[src/rtl/mem_arb_pkg.sv]
// Shared types for the line-memory arbiter: FSM states, grant sources and
// default widths.
package mem_arb_pkg;

  localparam int XLEN_DEF           = 32;
  localparam int LINE_BITS_DEF      = 16;
  localparam int WORDS_PER_LINE_DEF = 4;

  typedef enum logic [1:0] {ST_IDLE, ST_WR, ST_RD} state_e;
  typedef enum logic [1:0] {SRC_NONE, SRC_I, SRC_D, SRC_WB} src_e;

endpackage

[src/rtl/mem_arb_wb_buf.sv]
// One-entry D-cache write-back buffer. A push is accepted only while empty;
// pop clears the full flag once the line has been sent to memory.
module mem_arb_wb_buf #(
  parameter int AW = 16,
  parameter int LW = 128
) (
  input  logic          clk,
  input  logic          rst,
  input  logic          push,
  input  logic          pop,
  input  logic [AW-1:0] push_addr,
  input  logic [LW-1:0] push_line,
  output logic          full,
  output logic [AW-1:0] addr,
  output logic [LW-1:0] line
);

  logic          full_q, full_d;
  logic [AW-1:0] addr_q, addr_d;
  logic [LW-1:0] line_q, line_d;

  always_comb begin
    full_d = full_q;
    addr_d = addr_q;
    line_d = line_q;
    if (push && !full_q) begin
      full_d = 1'b1;
      addr_d = push_addr;
      line_d = push_line;
    end else if (pop) begin
      full_d = 1'b0;
    end
  end

  always_ff @(posedge clk) begin
    if (rst) begin
      full_q <= 1'b0;
      addr_q <= '0;
      line_q <= '0;
    end else begin
      full_q <= full_d;
      addr_q <= addr_d;
      line_q <= line_d;
    end
  end

  // A push into an occupied buffer is dropped; the cache must respect full.
  always @(posedge clk)
    if (!rst) assert (!(push && full_q))
      else $warning("mem_arb_wb_buf: push while occupied, line dropped");

  assign full = full_q;
  assign addr = addr_q;
  assign line = line_q;

endmodule

[src/rtl/mem_line_arbiter.sv]
// Shares one line memory between I refill, D refill and D write-back, one
// transaction at a time. Define MEM_ARB_RR_EN for round-robin I/D reads.
module mem_line_arbiter
  import mem_arb_pkg::*;
#(
  parameter int XLEN           = XLEN_DEF,
  parameter int LINE_BITS      = LINE_BITS_DEF,
  parameter int WORDS_PER_LINE = WORDS_PER_LINE_DEF
) (
  input  logic                           clk,
  input  logic                           rst,
  input  logic                           Ic_mem_req,
  input  logic [LINE_BITS-1:0]           Ic_mem_addr,
  output logic [XLEN*WORDS_PER_LINE-1:0] F_mem_inst,
  output logic                           F_mem_valid,
  input  logic                           Dc_mem_req,
  input  logic [LINE_BITS-1:0]           Dc_mem_addr,
  output logic [XLEN*WORDS_PER_LINE-1:0] MEM_data_line,
  output logic                           MEM_mem_valid,
  input  logic                           Dc_wb_we,
  input  logic [LINE_BITS-1:0]           Dc_wb_addr,
  input  logic [XLEN*WORDS_PER_LINE-1:0] Dc_wb_wline,
  output logic                           Dc_wb_full,
  output logic                           arb_mem_req,
  output logic                           arb_mem_we,
  output logic [LINE_BITS-1:0]           arb_mem_addr,
  output logic [XLEN*WORDS_PER_LINE-1:0] arb_mem_wline,
  input  logic                           mem_rvalid,
  input  logic [XLEN*WORDS_PER_LINE-1:0] mem_rline
);

  localparam int LW = XLEN * WORDS_PER_LINE;

  state_e               state_q, state_d;
  src_e                 src_q, src_d;
  logic                 req_q, req_d, we_q, we_d;
  logic [LINE_BITS-1:0] addr_q, addr_d;
  logic [LW-1:0]        wline_q, wline_d;
  logic [LW-1:0]        f_inst_q, f_inst_d, d_line_q, d_line_d;
  logic                 f_vld_q, f_vld_d, d_vld_q, d_vld_d;
  logic                 ic_req, dc_req, pick_i, pick_d;
  logic                 wb_full;
  logic [LINE_BITS-1:0] wb_addr;
  logic [LW-1:0]        wb_line;
`ifdef MEM_ARB_RR_EN
  logic                 last_d_q, last_d_d;
`endif

  mem_arb_wb_buf #(.AW(LINE_BITS), .LW(LW)) u_wb_buf (
    .clk      (clk),
    .rst      (rst),
    .push     (Dc_wb_we),
    .pop      (state_q == ST_WR),
    .push_addr(Dc_wb_addr),
    .push_line(Dc_wb_wline),
    .full     (wb_full),
    .addr     (wb_addr),
    .line     (wb_line)
  );

  always_comb begin
    state_d  = state_q;
    src_d    = src_q;
    req_d    = 1'b0;
    we_d     = we_q;
    addr_d   = addr_q;
    wline_d  = wline_q;
    f_inst_d = f_inst_q;
    f_vld_d  = 1'b0;
    d_line_d = d_line_q;
    d_vld_d  = 1'b0;
    // Mask the source whose response is visible so a held request is not re-granted.
    ic_req   = Ic_mem_req && !f_vld_q;
    dc_req   = Dc_mem_req && !d_vld_q;
`ifdef MEM_ARB_RR_EN
    last_d_d = last_d_q;
    pick_d   = dc_req && (!ic_req || !last_d_q);
`else
    pick_d   = dc_req;
`endif
    pick_i   = ic_req && !pick_d;
    unique case (state_q)
      ST_IDLE: begin
        if (wb_full) begin
          state_d = ST_WR;
          src_d   = SRC_WB;
          req_d   = 1'b1;
          we_d    = 1'b1;
          addr_d  = wb_addr;
          wline_d = wb_line;
        // A write-back landing this cycle must drain before any read is issued.
        end else if (!Dc_wb_we && (pick_i || pick_d)) begin
          state_d = ST_RD;
          src_d   = pick_d ? SRC_D : SRC_I;
          req_d   = 1'b1;
          we_d    = 1'b0;
          addr_d  = pick_d ? Dc_mem_addr : Ic_mem_addr;
`ifdef MEM_ARB_RR_EN
          last_d_d = pick_d;
`endif
        end
      end
      ST_WR: begin
        state_d = ST_IDLE;
        src_d   = SRC_NONE;
      end
      ST_RD: begin
        if (mem_rvalid) begin
          state_d = ST_IDLE;
          src_d   = SRC_NONE;
          if (src_q == SRC_I) begin
            f_inst_d = mem_rline;
            f_vld_d  = 1'b1;
          end else if (src_q == SRC_D) begin
            d_line_d = mem_rline;
            d_vld_d  = 1'b1;
          end
        end
      end
      default: state_d = ST_IDLE;
    endcase
  end

  always_ff @(posedge clk) begin
    if (rst) begin
      state_q  <= ST_IDLE;
      src_q    <= SRC_NONE;
      req_q    <= 1'b0;
      we_q     <= 1'b0;
      addr_q   <= '0;
      wline_q  <= '0;
      f_inst_q <= '0;
      f_vld_q  <= 1'b0;
      d_line_q <= '0;
      d_vld_q  <= 1'b0;
`ifdef MEM_ARB_RR_EN
      last_d_q <= 1'b0;
`endif
    end else begin
      state_q  <= state_d;
      src_q    <= src_d;
      req_q    <= req_d;
      we_q     <= we_d;
      addr_q   <= addr_d;
      wline_q  <= wline_d;
      f_inst_q <= f_inst_d;
      f_vld_q  <= f_vld_d;
      d_line_q <= d_line_d;
      d_vld_q  <= d_vld_d;
`ifdef MEM_ARB_RR_EN
      last_d_q <= last_d_d;
`endif
    end
  end

  assign F_mem_inst    = f_inst_q;
  assign F_mem_valid   = f_vld_q;
  assign MEM_data_line = d_line_q;
  assign MEM_mem_valid = d_vld_q;
  assign Dc_wb_full    = wb_full;
  assign arb_mem_req   = req_q;
  assign arb_mem_we    = we_q;
  assign arb_mem_addr  = addr_q;
  assign arb_mem_wline = wline_q;

endmodule

[config.mk]
export PLATFORM = asap7
export DESIGN_NAME = mem_line_arbiter
export DESIGN_NICKNAME = d
export VERILOG_FILES = /design/src/rtl/mem_arb_pkg.sv /design/src/rtl/mem_arb_wb_buf.sv /design/src/rtl/mem_line_arbiter.sv
export SDC_FILE = /design/constraint.sdc
export NUM_CORES = 1
export LEC_CHECK = 0
export ABC_CLOCK_PERIOD_IN_PS = 975
export BUFFER_PORTS_ARGS = -buffer_cell BUFx2_ASAP7_75t_R
export CAP_MARGIN = 20
export CORE_MARGIN = 3
export CORE_UTILIZATION = 47
export CORNER = WC
export DETAILED_ROUTE_END_ITERATION = 7
export HOLD_SLACK_MARGIN = 3.0
export PLACE_DENSITY = 0.79
export SYNTH_ARGS = -nofsm -noshare
export SYNTH_HDL_FRONTEND = slang
export SYNTH_SLANG_ARGS = --single-unit
export TNS_END_PERCENT = 1
[constraint.sdc]
# times in ps, capacitances in fF
create_clock -name clk -period 975 [get_ports clk]
set_input_delay 0 -clock clk [delete_from_list [all_inputs] [get_ports clk]]
set_output_delay 0 -clock clk [all_outputs]
set_load 1 [all_outputs]
### After elaboration in Yosys (flattened, before gate mapping)

Index checks and enable logic that the tools add are counted.

| operators by class | value |
|---|---|
| equal/unequal tests | 6 |
| multiplexer cells | 19 |
| bitwise operators | 4 |
| reductions and logical operators | 24 |

Operator list:

| kind | count |
|---|---|
| $mux W16 | 3 |
| $mux W2 | 6 |
| $mux W1 | 8 |
| $pmux W2 S3 | 1 |
| $reduce_and A2 Y1 | 3 |
| $reduce_and A3 Y1 | 2 |
| $logic_and A1 B1 Y1 | 5 |
| $logic_not A1 Y1 | 5 |
| $eq A2 B1 Y1 const B | 2 |
| $eq A2 B2 Y1 const B | 2 |
| $not A1 Y1 | 4 |
| $pmux W2 S2 | 1 |
| $reduce_and A4 Y1 | 1 |
| $reduce_bool A2 Y1 | 2 |
| $reduce_or A4 Y1 | 1 |
| $ne A3 B2 Y1 const B | 1 |
| $reduce_bool A3 Y1 | 1 |
| $reduce_or A3 Y1 | 1 |
| $logic_not A2 Y1 | 1 |
| $ne A2 B2 Y1 const B | 1 |
| $reduce_or A2 Y1 | 1 |
| $logic_or A1 B1 Y1 | 1 |

| word-level totals | value |
|---|---|
| bits in registers | 553 |
| input port bits | 310 |
| word-level logic and storage cells | 66 |

### Logic depth before layout (Yosys ltp)

Gate-level depths: netlist (run 1).

| logic depth | value |
|---|---|
| depth in word-level cells | 9 |
| gate-level depth with buffers | 8 |
| depth with buffers taken out | 4 |

### By module

From an unflattened synthesis (run 1), not the netlist that was laid out.

| second synthesis, totals | value |
|---|---|
| cells, all modules | 3,049 |
| area, all modules | 392.916 um^2 |

Modules (own cells, without submodules):

| module | instances | cells an instance | area each (um^2) | seq. area each (um^2) |
|---|---|---|---|---|
| mem_line_arbiter | 1 | 2,243 | 288.422 | 118.973 |
| mem_arb_wb_buf | 1 | 806 | 104.495 | 42.282 |

### Worst setup path after synthesis (run 1)

No wires, ideal clock.

| timing path | value |
|---|---|
| kind | register to register |
| from | register state_q[0] |
| to | register d_line_q[100], in the netlist MEM_data_line[100] |
| data arrival time | 376.4 ps |
| setup slack | 571.8 ps |
| stages on the path, launching flop included | 9 |
| path buffers | 4 |
| period minus slack after synthesis | 403.2 ps |
| path through | DFFHQNx1 > NAND2x1 > OR4x1 > BUFx6f > BUFx12f > BUFx6f > NAND2x1 > OA211x2 > BUFx6f |

| on the way | value |
|---|---|
| word-level cells in the longest chain between the ends | 2 |

RTL lines:

| element | line | text |
|---|---|---|
| from (decl) | mem_line_arbiter.sv:34 | `state_e state_q, state_d;` |
| from (signal assigned) | mem_line_arbiter.sv:140 | `state_q <= state_d;` |
| $eq A2 B2 Y1 | mem_line_arbiter.sv:82 | `unique case (state_q)` |
| $reduce_and A4 Y1 (no source line) | n/a |  |
| to (signal assigned) | mem_line_arbiter.sv:148 | `d_line_q <= d_line_d;` |
| to (decl) | mem_line_arbiter.sv:39 | `logic [LW-1:0] f_inst_q, f_inst_d, d_line_q, d_line_d;` |

No other way between the ends.
A chain may end at the register's enable or synchronous reset.

### Worst setup path in the final report (run 1)

| timing path | value |
|---|---|
| from | register u_wb_buf.full_q, in the netlist u_wb_buf.full |
| to | register u_wb_buf.line_q[19], in the netlist u_wb_buf.line[19] |

| on the way | value |
|---|---|
| word-level cells in the longest chain between the ends | 2 |

RTL lines:

| element | line | text |
|---|---|---|
| from (decl) | mem_arb_wb_buf.sv:18 | `logic full_q, full_d;` |
| from (signal assigned) | mem_arb_wb_buf.sv:41 | `full_q <= full_d;` |
| $logic_not A1 Y1 | mem_arb_wb_buf.sv:26 | `if (push && !full_q) begin` |
| $logic_and A1 B1 Y1 | mem_arb_wb_buf.sv:26 |  |
| to (signal assigned) | mem_arb_wb_buf.sv:43 | `line_q <= line_d;` |
| to (decl) | mem_arb_wb_buf.sv:20 | `logic [LW-1:0] line_q, line_d;` |

No other way between the ends.

==> flow_summary.yaml, run 1 <==
critical_path:
  r2r-end: "u_wb_buf.line[19]"
  path_class: "reg2reg"
  reg2reg_from: "u_wb_buf.full"
  arrival_ps: 847
  ff2ff_setup_slack_ps: 261
  start_kind: "register"
  endpoint_kind: "register"
  r2r_cells: 5
  crit_fanout: 76
  crit_required_ps: 1107
synthesis:
  yosysUniqueCellTypes: 22
  synthFlopType: "DFFHQNx1"
  syn_area_per_cell_sq_um: 0.130
  async_flop_share: 0
  synth_top_area_share: 0.434
  synth_top_cell_by_area: "DFFHQNx1"
  yosys_warnings: 1
  synth_nets: 3177
  syn-cell-area_sq_um: 372
  ys_top_cells_by_count: "DFFHQNx1 (553), NAND2x1 (531), OA211x2 (529)"
  seq_area_frac_synth: 0.434
  yosysMostFrequentCell: "DFFHQNx1"
  yosys-top-cells-area: "DFFHQNx1 (43%), OA211x2 (17%), NAND2x1 (12%), BUFx6f (8.9%), BUFx2 (8.2%)"
  ys_seq_elements: 553
  syn_inst: 2867
drt:
  wl_um: 13100
  drc: 0
  vias: 32000
  wl_per_cell_um: 2.82
  antenna_left: 0
  viasPerCell: 6.92
  drt-initial-drc-count: 848
  drtPass1Iterations: 5
placed_design:
  numPortBuffers: 714
  hpwl_um: 7200
  globalplace.congestion: 0.597
pwr:
  sw_frac_of_total: 0.253
  switchingPower_mw: 0.312
  p_clk_frac: 0.322
  combPwrFrac: 0.197
  vdd_ir_drop_max_mv: 1.98
  leakagePower_nw: 6680
  internal_power_mw: 0.917
  powerDensity_nw_per_um2: 2580
  pwr-share-seq: 0.481
worst_hold_path:
  whs_endpoint: "u_wb_buf.line[102]"
  hold_path.startpoint: "Dc_wb_wline[102]"
  holdPathStages: 5
  min_path_type: "in2reg"
layout:
  diodes: 0
  nets: 4657
  n_fill_cell: 2536
  utilization: 0.613
  syn_to_final_growth_pct: 28.8
  drive_gt1_frac: 0.632
floorplanning:
  dieHeight_um: 34.1
  initial_core_util: 0.476
  core-area_sq_um: 781
  fp.dieArea_sq_um: 1160
  die_w_um: 34.1
  rows: 103
  boundaryPins: 715
timing:
  rsz0062_at_grt: "false"
  setup_viol: 0
  skew_ps: 22.9
  fin_hold_ws_ps: -22.6
  fin_crit_ps: 714
  hold_viol_final: 72
  fmax_ghz: 1.40
  fin_tns_setup_ps: 0
  post-route-period-util: 0.733
  max_slew_margin: -0.0888
  drv_slew: 49
  worst_pin_slew_ps: 348
global_route:
  grtUsageTotal: 0.100
  grt_pass1_vias: 23900
  grt_pass1_wl_um: 14600
  grt_max_degree: 128
  overflow: 0
clock_network:
  cts_buffers: 30
  cts_sinks: 553
  cts.clk_slew.worst_paths_ps: 27
  ctsResizeCount: 0
  clock_path_buffers: 3
  cts_root_buf: "BUFx8"
  insertion_delay_ps: 154
  htreeDepth: 1
  cts_tree: "built"
run_status:
  violations: "negative hold slack, max-slew violations"
  status: "finished, violations left"
run:
  max-cap-violations: 0
layout by cell type, fill, tap and decap left out, types with 2 or more instances in the layout:
master	n
AND4x1	2
AO21x1	52
BUFx10	7
BUFx16f	28
BUFx2	2166
BUFx3	3
BUFx4f	5
BUFx5	4
BUFx6f	4
BUFx8	3
DFFHQNx1	553
INVx1	409
INVx3	5
NAND2x1	531
NOR2x1	5
NOR2x2	2
OA211x2	529
OA21x2	2
OAI21x1	33
OAI22x1	2
OR4x1	18
registers in the layout (all words and copies together), names as in the netlist, 2 cells and up:
signal         count
src_q              2
arb_mem_wline    128
arb_mem_addr      16
MEM_data_line    128
u_wb_buf.addr     16
F_mem_inst       128
state_q            2
u_wb_buf.line    128
worst max-delay path by stage:
stage | startpoint | end | slack (ps) | cells past startpoint
global route | u_wb_buf.full | u_wb_buf.line[13] | 259 | 5
floorplan | state_q[0] | MEM_data_line[100] | 572 | 8
CTS | u_wb_buf.full | u_wb_buf.line[122] | 309 | 5
finish | u_wb_buf.full | u_wb_buf.line[19] | 261 | 5
detailed placement | u_wb_buf.full | u_wb_buf.line[11] | 354 | 3
global placement | u_wb_buf.full | u_wb_buf.line[3] | 353 | 3
area by class of cell:
| class | count | area, sq um | area share |
|---|---|---|---|
| Multi-Input combinational cell | 1181 | 120 | 0.251 |
| Timing Repair Buffer | 2171 | 159 | 0.332 |
| Sequential cell | 553 | 161 | 0.337 |
| Clock inverter | 6 | 0.467 | 0.000974 |
| Tap cell | 258 | 7.52 | 0.0157 |
| Inverter | 410 | 18.0 | 0.0375 |
| Clock buffer | 50 | 12.4 | 0.0259 |
routing by layer:
| metal | track usage | vias to the layer above | routed length, um |
|---|---|---|---|
| M1 | - | 11600 | - |
| M2 | 0.199 | 16500 | 3760 |
| M3 | 0.177 | 3334 | 5920 |
| M4 | 0.0832 | 534 | 2530 |
| M5 | 0.0391 | 16 | 802 |
| M6 | 0 | 10 | 12 |
| M7 | 0 | - | 23 |
power by group through the flow:
stage / clock, mW / combinational, mW / sequential (mW)
CTS: 0.392 / 0.190 / 0.593
global route: 0.411 / 0.252 / 0.595
finish: 0.398 / 0.244 / 0.594
floorplan: 0 / 0.138 / 0.608
global placement: 0 / 0.152 / 0.610
detailed placement: 0 / 0.154 / 0.610
logic make-up (layout without fill, tap and decap cells):
kind of cell    Yosys count  count (layout)  synth area share
compound gates          620             620             0.191
flops                   553             553             0.434
simple gates            561             561             0.133
buf+inv                1133            2637             0.243
metrics by stage:
step / hold slack (ps) / setup WS (ps) / instances / power [mW] / instance area, sq um
detailed placement: 56.1 / 354 / 3155 / 0.764 / 363
finish: -22.6 / 261 / 4629 / 1.24 / 479
global route: -30.3 / 259 / 4629 / 1.26 / 479
global placement: 55.7 / 353 / 3155 / 0.762 / 363
floorplan: 35.6 / 572 / 2867 / 0.746 / 372
CTS: -106 / 309 / 3856 / 1.18 / 422
what timing repair did:
action | 4_1_cts | 5_1_grt
endpoints found under the hold margin | 423 | 331
hold buffers | 645 | 773
setup buffers | 0 | 0
worst max-delay path: stages, from the launching register on:
cell and delay, ps:
DFFHQNx1 170, NAND2x1 184, BUFx5 144, NAND2x1 33
OA211x2 67, BUFx2 33
No activity file was read; power rests on OpenSTA's default activity.
==> inputs of run 2 (changes only) <==
Settings changed: ABC_AREA from default to 1, ABC_CLOCK_PERIOD_IN_PS 975 to 640, PLACE_DENSITY 0.79 to 0.82.
Clock period 975 ps to 640 ps, I/O delays scaled along.
==> run 2 against run 1 <==
Compared with the run above: worst setup slack worse by 180 ps; the flow finishes with violations (negative hold slack); critical path type unchanged; sequential power grew 56%; non-clock buffer count up 20; wire length rose by 8.4%; via count up 3.6%; flip-flop and latch count unchanged; die area is 8.5% lower; sequential share of layout area is 0.77 points lower.
==> flow_summary.yaml, run 2 <==
run_status:
  status: "finished, violations left"
  violations: "negative hold slack"
synthesis:
  yosysUniqueCellTypes: 23
  synth_compound_area_frac: 0.312
  syn-cell-area_sq_um: 334
  synth_nets: 2827
  synth_xor_area_frac: 0
  synth_top_cell_by_area: "DFFHQNx1"
  ys_top_cells_by_count: "DFFHQNx1 (553), INVx1 (423), AOI21x1 (414)"
  synth_top_area_share: 0.483
  seq_area_frac_synth: 0.483
  synthFlopType: "DFFHQNx1"
  ys_seq_elements: 553
  synth_comb_area_leader: "compound AO/OA/AOI/OAI gates"
  yosys-top-cells-area: "DFFHQNx1 (48%), AOI21x1 (14%), OA21x2 (7.8%), INVx1 (5.5%), BUFx2 (5.4%)"
  yosys.area_share.simple: 0.0703
  async_flop_share: 0
  yosys_warnings: 1
  yosysMostFrequentCell: "DFFHQNx1"
  synthAdderAreaFrac: 0
  syn_area_per_cell_sq_um: 0.133
  syn_inst: 2517
floorplanning:
  fp.dieArea_sq_um: 1070
  boundaryPins: 715
  rows: 97
  initial_core_util: 0.479
  core-area_sq_um: 697
  dieHeight_um: 32.6
  die_w_um: 32.6
drt:
  wl_m4_um: 2710
  vias: 33200
  wl_per_cell_um: 3.03
  drc: 0
  antenna_left: 0
  wl_um: 14200
  wl_m2_um: 3880
  drtPass1Iterations: 4
  viasPerCell: 7.09
  wl_m3_um: 6610
  drt-initial-drc-count: 774
global_route:
  grtUsageTotal: 0.121
  grt_max_degree: 97
  overflow: 0
  grt_pass1_wl_um: 16200
  grt_pass1_vias: 25100
placed_design:
  numPortBuffers: 714
  hpwl_um: 7380
  globalplace.congestion: 0.565
  post-place-ws_ps: 163
clock_network:
  cts_buffers: 31
  htreeDepth: 1
  insertion_delay_ps: 150
  clock_path_buffers: 3
  postCtsSetupRepairBufs: 0
  ctsResizeCount: 0
  cts_sinks: 553
  hold_buffers: 652
  cts.clk_slew.worst_paths_ps: 29
  cts_tree: "built"
  cts_root_buf: "BUFx8"
timing:
  post-route-period-util: 0.869
  drv_slew: 0
  fmax_ghz: 1.80
  max_slew_margin: 0.0495
  rsz0062_at_grt: "false"
  setup_viol: 0
  setup_ws_ps: 83.6
  worst_pin_slew_ps: 304
  fin_hold_ws_ps: -21.8
  skew_ps: 16.8
  fin_crit_ps: 556
  hold_viol_final: 106
  fin_tns_setup_ps: 0
pwr:
  powerDensity_nw_per_um2: 4050
  vdd_ir_drop_max_mv: 3.91
  leakagePower_nw: 6990
critical_path:
  path_class: "reg2reg"
  ff2ff_setup_slack_ps: 84
  start_kind: "register"
  critPathMaxStageDelay_ps: 148
  arrival_ps: 700
  r2r_cells: 10
  reg2reg_from: "u_wb_buf.full"
  crit_fanout: 23
  r2r-end: "arb_mem_addr[7]"
  crit_required_ps: 783
  cp_cell_sequence: "BUFx2 > OR2x2 > OAI21x1 > BUFx2 > NOR2x1 > BUFx2 > NAND2x1 > BUFx2 > AND2x4 > BUFx2"
  cpMaxStageDelayCell: "DFFHQNx2"
  endpoint_kind: "register"
  crit_top_cell: "BUFx2"
layout:
  nets: 4721
  multi_input_area_sq_um: 128
  drive_gt1_frac: 0.605
  diodes: 0
  final_cell_mix: "BUFx2 (2163), DFFHQNx1 (552), INVx1 (421)"
  n_fill_cell: 2136
  seq_area_sq_um: 161
  mostFrequentLayoutCell: "BUFx2"
  syn_to_final_growth_pct: 46.8
worst_hold_path:
  whs_endpoint: "u_wb_buf.line[59]"
  min_path_type: "in2reg"
  hold_path.startpoint: "Dc_wb_wline[59]"
  holdPathStages: 5
run:
  max-cap-violations: 0
[run 2: area by class of cell]
class	count	area share
clock buffer	49	0.0267
clock inverter	8	0.00259
inverter	423	0.0379
multi-input combinational	1211	0.261
sequential	553	0.329
tap	243	0.0145
timing repair buffer	2191	0.329
[run 2: per-layer routing]
| metal | vias up | GRT usage | part of all wire |
|---|---|---|---|
| M3 | 3697 | 0.224 | 0.47 |
| M6 | 0 | 0 | 0 |
| M7 | - | 0 | 0 |
| M5 | 4 | 0.0429 | 0.067 |
| M1 | 11700 | - | - |
| M4 | 604 | 0.0972 | 0.19 |
| M2 | 17100 | 0.236 | 0.27 |
[run 2: worst max-delay path by stage]
stage	slack (ps)	from	endpoint
2_1_floorplan	270	MEM_mem_valid	arb_mem_addr[10]
3_3_place_gp	173	u_wb_buf.full	arb_mem_wline[76]
3_5_place_dp	163	u_wb_buf.full	arb_mem_wline[59]
4_1_cts	144	state_q[1]	MEM_data_line[114]
5_1_grt	75	u_wb_buf.full	arb_mem_addr[7]
6_report	84	u_wb_buf.full	arb_mem_addr[7]
[run 2: worst max-delay path, delay by kind of cell (launching register included)]
kind | cells | cell delay (ps)
buffers and inverters | 5 | 257
AND/OR/NAND/NOR | 4 | 124
AO/OA/AOI/OAI | 1 | 17
flip-flops | 1 | 148
[run 2: through the flow]
step	cell area, sq um	util	std cells	hold WS [ps]	total power, mW
after floorplan	334	-	2517	17.1	1.15
after global placement	371	0.533	3189	44.9	1.22
after detailed placement	371	0.533	3189	44.9	1.22
after CTS	433	0.621	3898	-113	1.87
after global routing	490	0.703	4678	-28.6	2.02
final	490	0.703	4678	-21.8	1.99
[run 2: cell families after synthesis]
logic type | Yosys count
flip-flops | 553
AND/OR/NAND/NOR | 253
AO/OA/AOI/OAI | 958
buffers and inverters | 753
[run 2: report_power, final]
part / switching (mW) / total [mW] / internal (mW)
clock: 0.302 / 0.647 / 0.345
sequential: 0.0423 / 0.927 / 0.883
combinational: 0.190 / 0.413 / 0.217
==> inputs of run 3 (changes only) <==
Settings changed: CORE_UTILIZATION 47 to 49, GPL_TIMING_DRIVEN from default to 1, PLACE_DENSITY 0.82 to 0.88.
==> run 3 against run 2 <==
Compared with the run above: the flow still finishes with violations (negative hold slack); die area down 3.3%; sequential power about the same; clock power down 2%.
==> flow_summary.yaml, run 3 (synthesis gave the netlist of run 2 again) <==
clock_network:
  cts_sinks: 553
  clock_path_buffers: 3
  insertion_delay_ps: 153
  cts.clk_slew.worst_paths_ps: 29
  cts_buffers: 31
  cts_root_buf: "BUFx8"
  htreeDepth: 1
  postCtsSetupRepairBufs: 0
  cts_tree: "built"
global_route:
  overflow: 0
  grt_pass1_vias: 25900
  grtUsageTotal: 0.131
  grt_pass1_wl_um: 16900
  grt_max_degree: 97
timing:
  fin_tns_setup_ps: 0
  worst_pin_slew_ps: 314
  skew_ps: 17.3
  rsz0062_at_grt: "false"
  fmax_ghz: 1.83
  drv_slew: 0
  hold_viol_final: 90
  fin_crit_ps: 546
  fin_hold_ws_ps: -21.1
  max_slew_margin: 0.0202
  setup_viol: 0
  post-route-period-util: 0.853
placed_design:
  numPortBuffers: 714
  globalplace.congestion: 0.565
  dp_cells: 3185
  hpwl_um: 7410
drt:
  drtPass1Iterations: 6
  drt-initial-drc-count: 821
  antenna_left: 0
  viasPerCell: 7.28
  wl_m4_um: 3010
  wl_per_cell_um: 3.16
  wl_m2_um: 3870
  wl_um: 14700
  drc: 0
  vias: 34000
  wl_m3_um: 6820
worst_hold_path:
  whs_endpoint: "u_wb_buf.line[18]"
  holdPathStages: 5
  hold_path.startpoint: "Dc_wb_wline[18]"
  min_path_type: "in2reg"
floorplanning:
  rows: 95
  fp.dieArea_sq_um: 1030
  boundaryPins: 715
  die_w_um: 32.1
  core-area_sq_um: 668
  dieHeight_um: 32.1
  initial_core_util: 0.500
critical_path:
  endpoint_kind: "register"
  crit_required_ps: 772
  start_kind: "register"
  reg2reg_from: "state_q[1]"
  path_class: "reg2reg"
  r2r-end: "F_mem_inst[71]"
  ff2ff_setup_slack_ps: 94
  cp-startpoint: "state_q[1]"
  crit_fanout: 20
  r2r_cells: 7
  arrival_ps: 678
pwr:
  leakagePower_nw: 6940
  powerDensity_nw_per_um2: 4040
  vdd_ir_drop_max_mv: 2.47
  p_total_mw: 1.98
layout:
  drive_gt1_frac: 0.604
  utilization: 0.732
  syn_to_final_growth_pct: 46.5
  n_fill_cell: 1869
  diodes: 0
  nets: 4719
  mostFrequentLayoutCell: "BUFx2"
  fin_cells: 4671
  final_cell_mix: "BUFx2 (2167), DFFHQNx1 (552), INVx1 (421)"
run_status:
  status: "finished, violations left"
  violations: "negative hold slack"
run:
  max-cap-violations: 0
## run 3: through the flow
stage | cell area, sq um | hold slack [ps] | setup slack (ps)
2_1_floorplan | 334 | 17.1 | 270
3_3_place_gp | 371 | 44.7 | 148
3_5_place_dp | 371 | 44.9 | 137
4_1_cts | 432 | -113 | 132
5_1_grt | 489 | -27.0 | 80.9
6_report | 489 | -21.1 | 94.3
## run 3: layout make-up
| cell class | count | area, sq um | share of cell area |
|---|---|---|---|
| Timing Repair Buffer | 2189 | 161 | 0.329 |
| Multi-Input combinational cell | 1211 | 128 | 0.261 |
| Tap cell | 238 | 6.94 | 0.0142 |
| Clock inverter | 12 | 1.12 | 0.00230 |
| Inverter | 423 | 18.6 | 0.0380 |
| Clock buffer | 45 | 12.3 | 0.0252 |
| Sequential cell | 553 | 161 | 0.330 |
## run 3: worst max-delay path by stage
| stage | end | cells past startpoint |
|---|---|---|
| finish | F_mem_inst[71] | 7 |
| global route | arb_mem_wline[24] | 6 |
| CTS | F_mem_inst[40] | 6 |
| detailed placement | arb_mem_wline[99] | 6 |
| global placement | arb_mem_wline[99] | 6 |
| floorplan | arb_mem_addr[10] | 7 |
## run 3: repair_timing
action | CTS | global route
hold buffers | 650 | 779
endpoints found under the hold margin | 423 | 216
resized for setup | 0 | 0
## run 3: report_power, final
part,leakage [nW],switching [mW],internal [mW]
clock,284,0.303,0.328
combinational,5190,0.195,0.218
sequential,1470,0.0434,0.883
## run 3: critical path: stages (launching register included)
cell and delay, ps:
DFFHQNx1 104, INVx1 23, AND3x1 36, NAND2x1 117, BUFx2 128, AOI21x1 35, OA21x2 42, BUFx2 35
## run 3: routing by layer
layer | share of wire | track usage | vias up
M1 | - | - | 11700
M2 | 0.26 | 0.250 | 17300
M3 | 0.46 | 0.239 | 4227
M4 | 0.20 | 0.105 | 698
M5 | 0.070 | 0.0590 | 12
M6 | 0.00014 | 0 | 2
M7 | 0.00014 | 0 | -
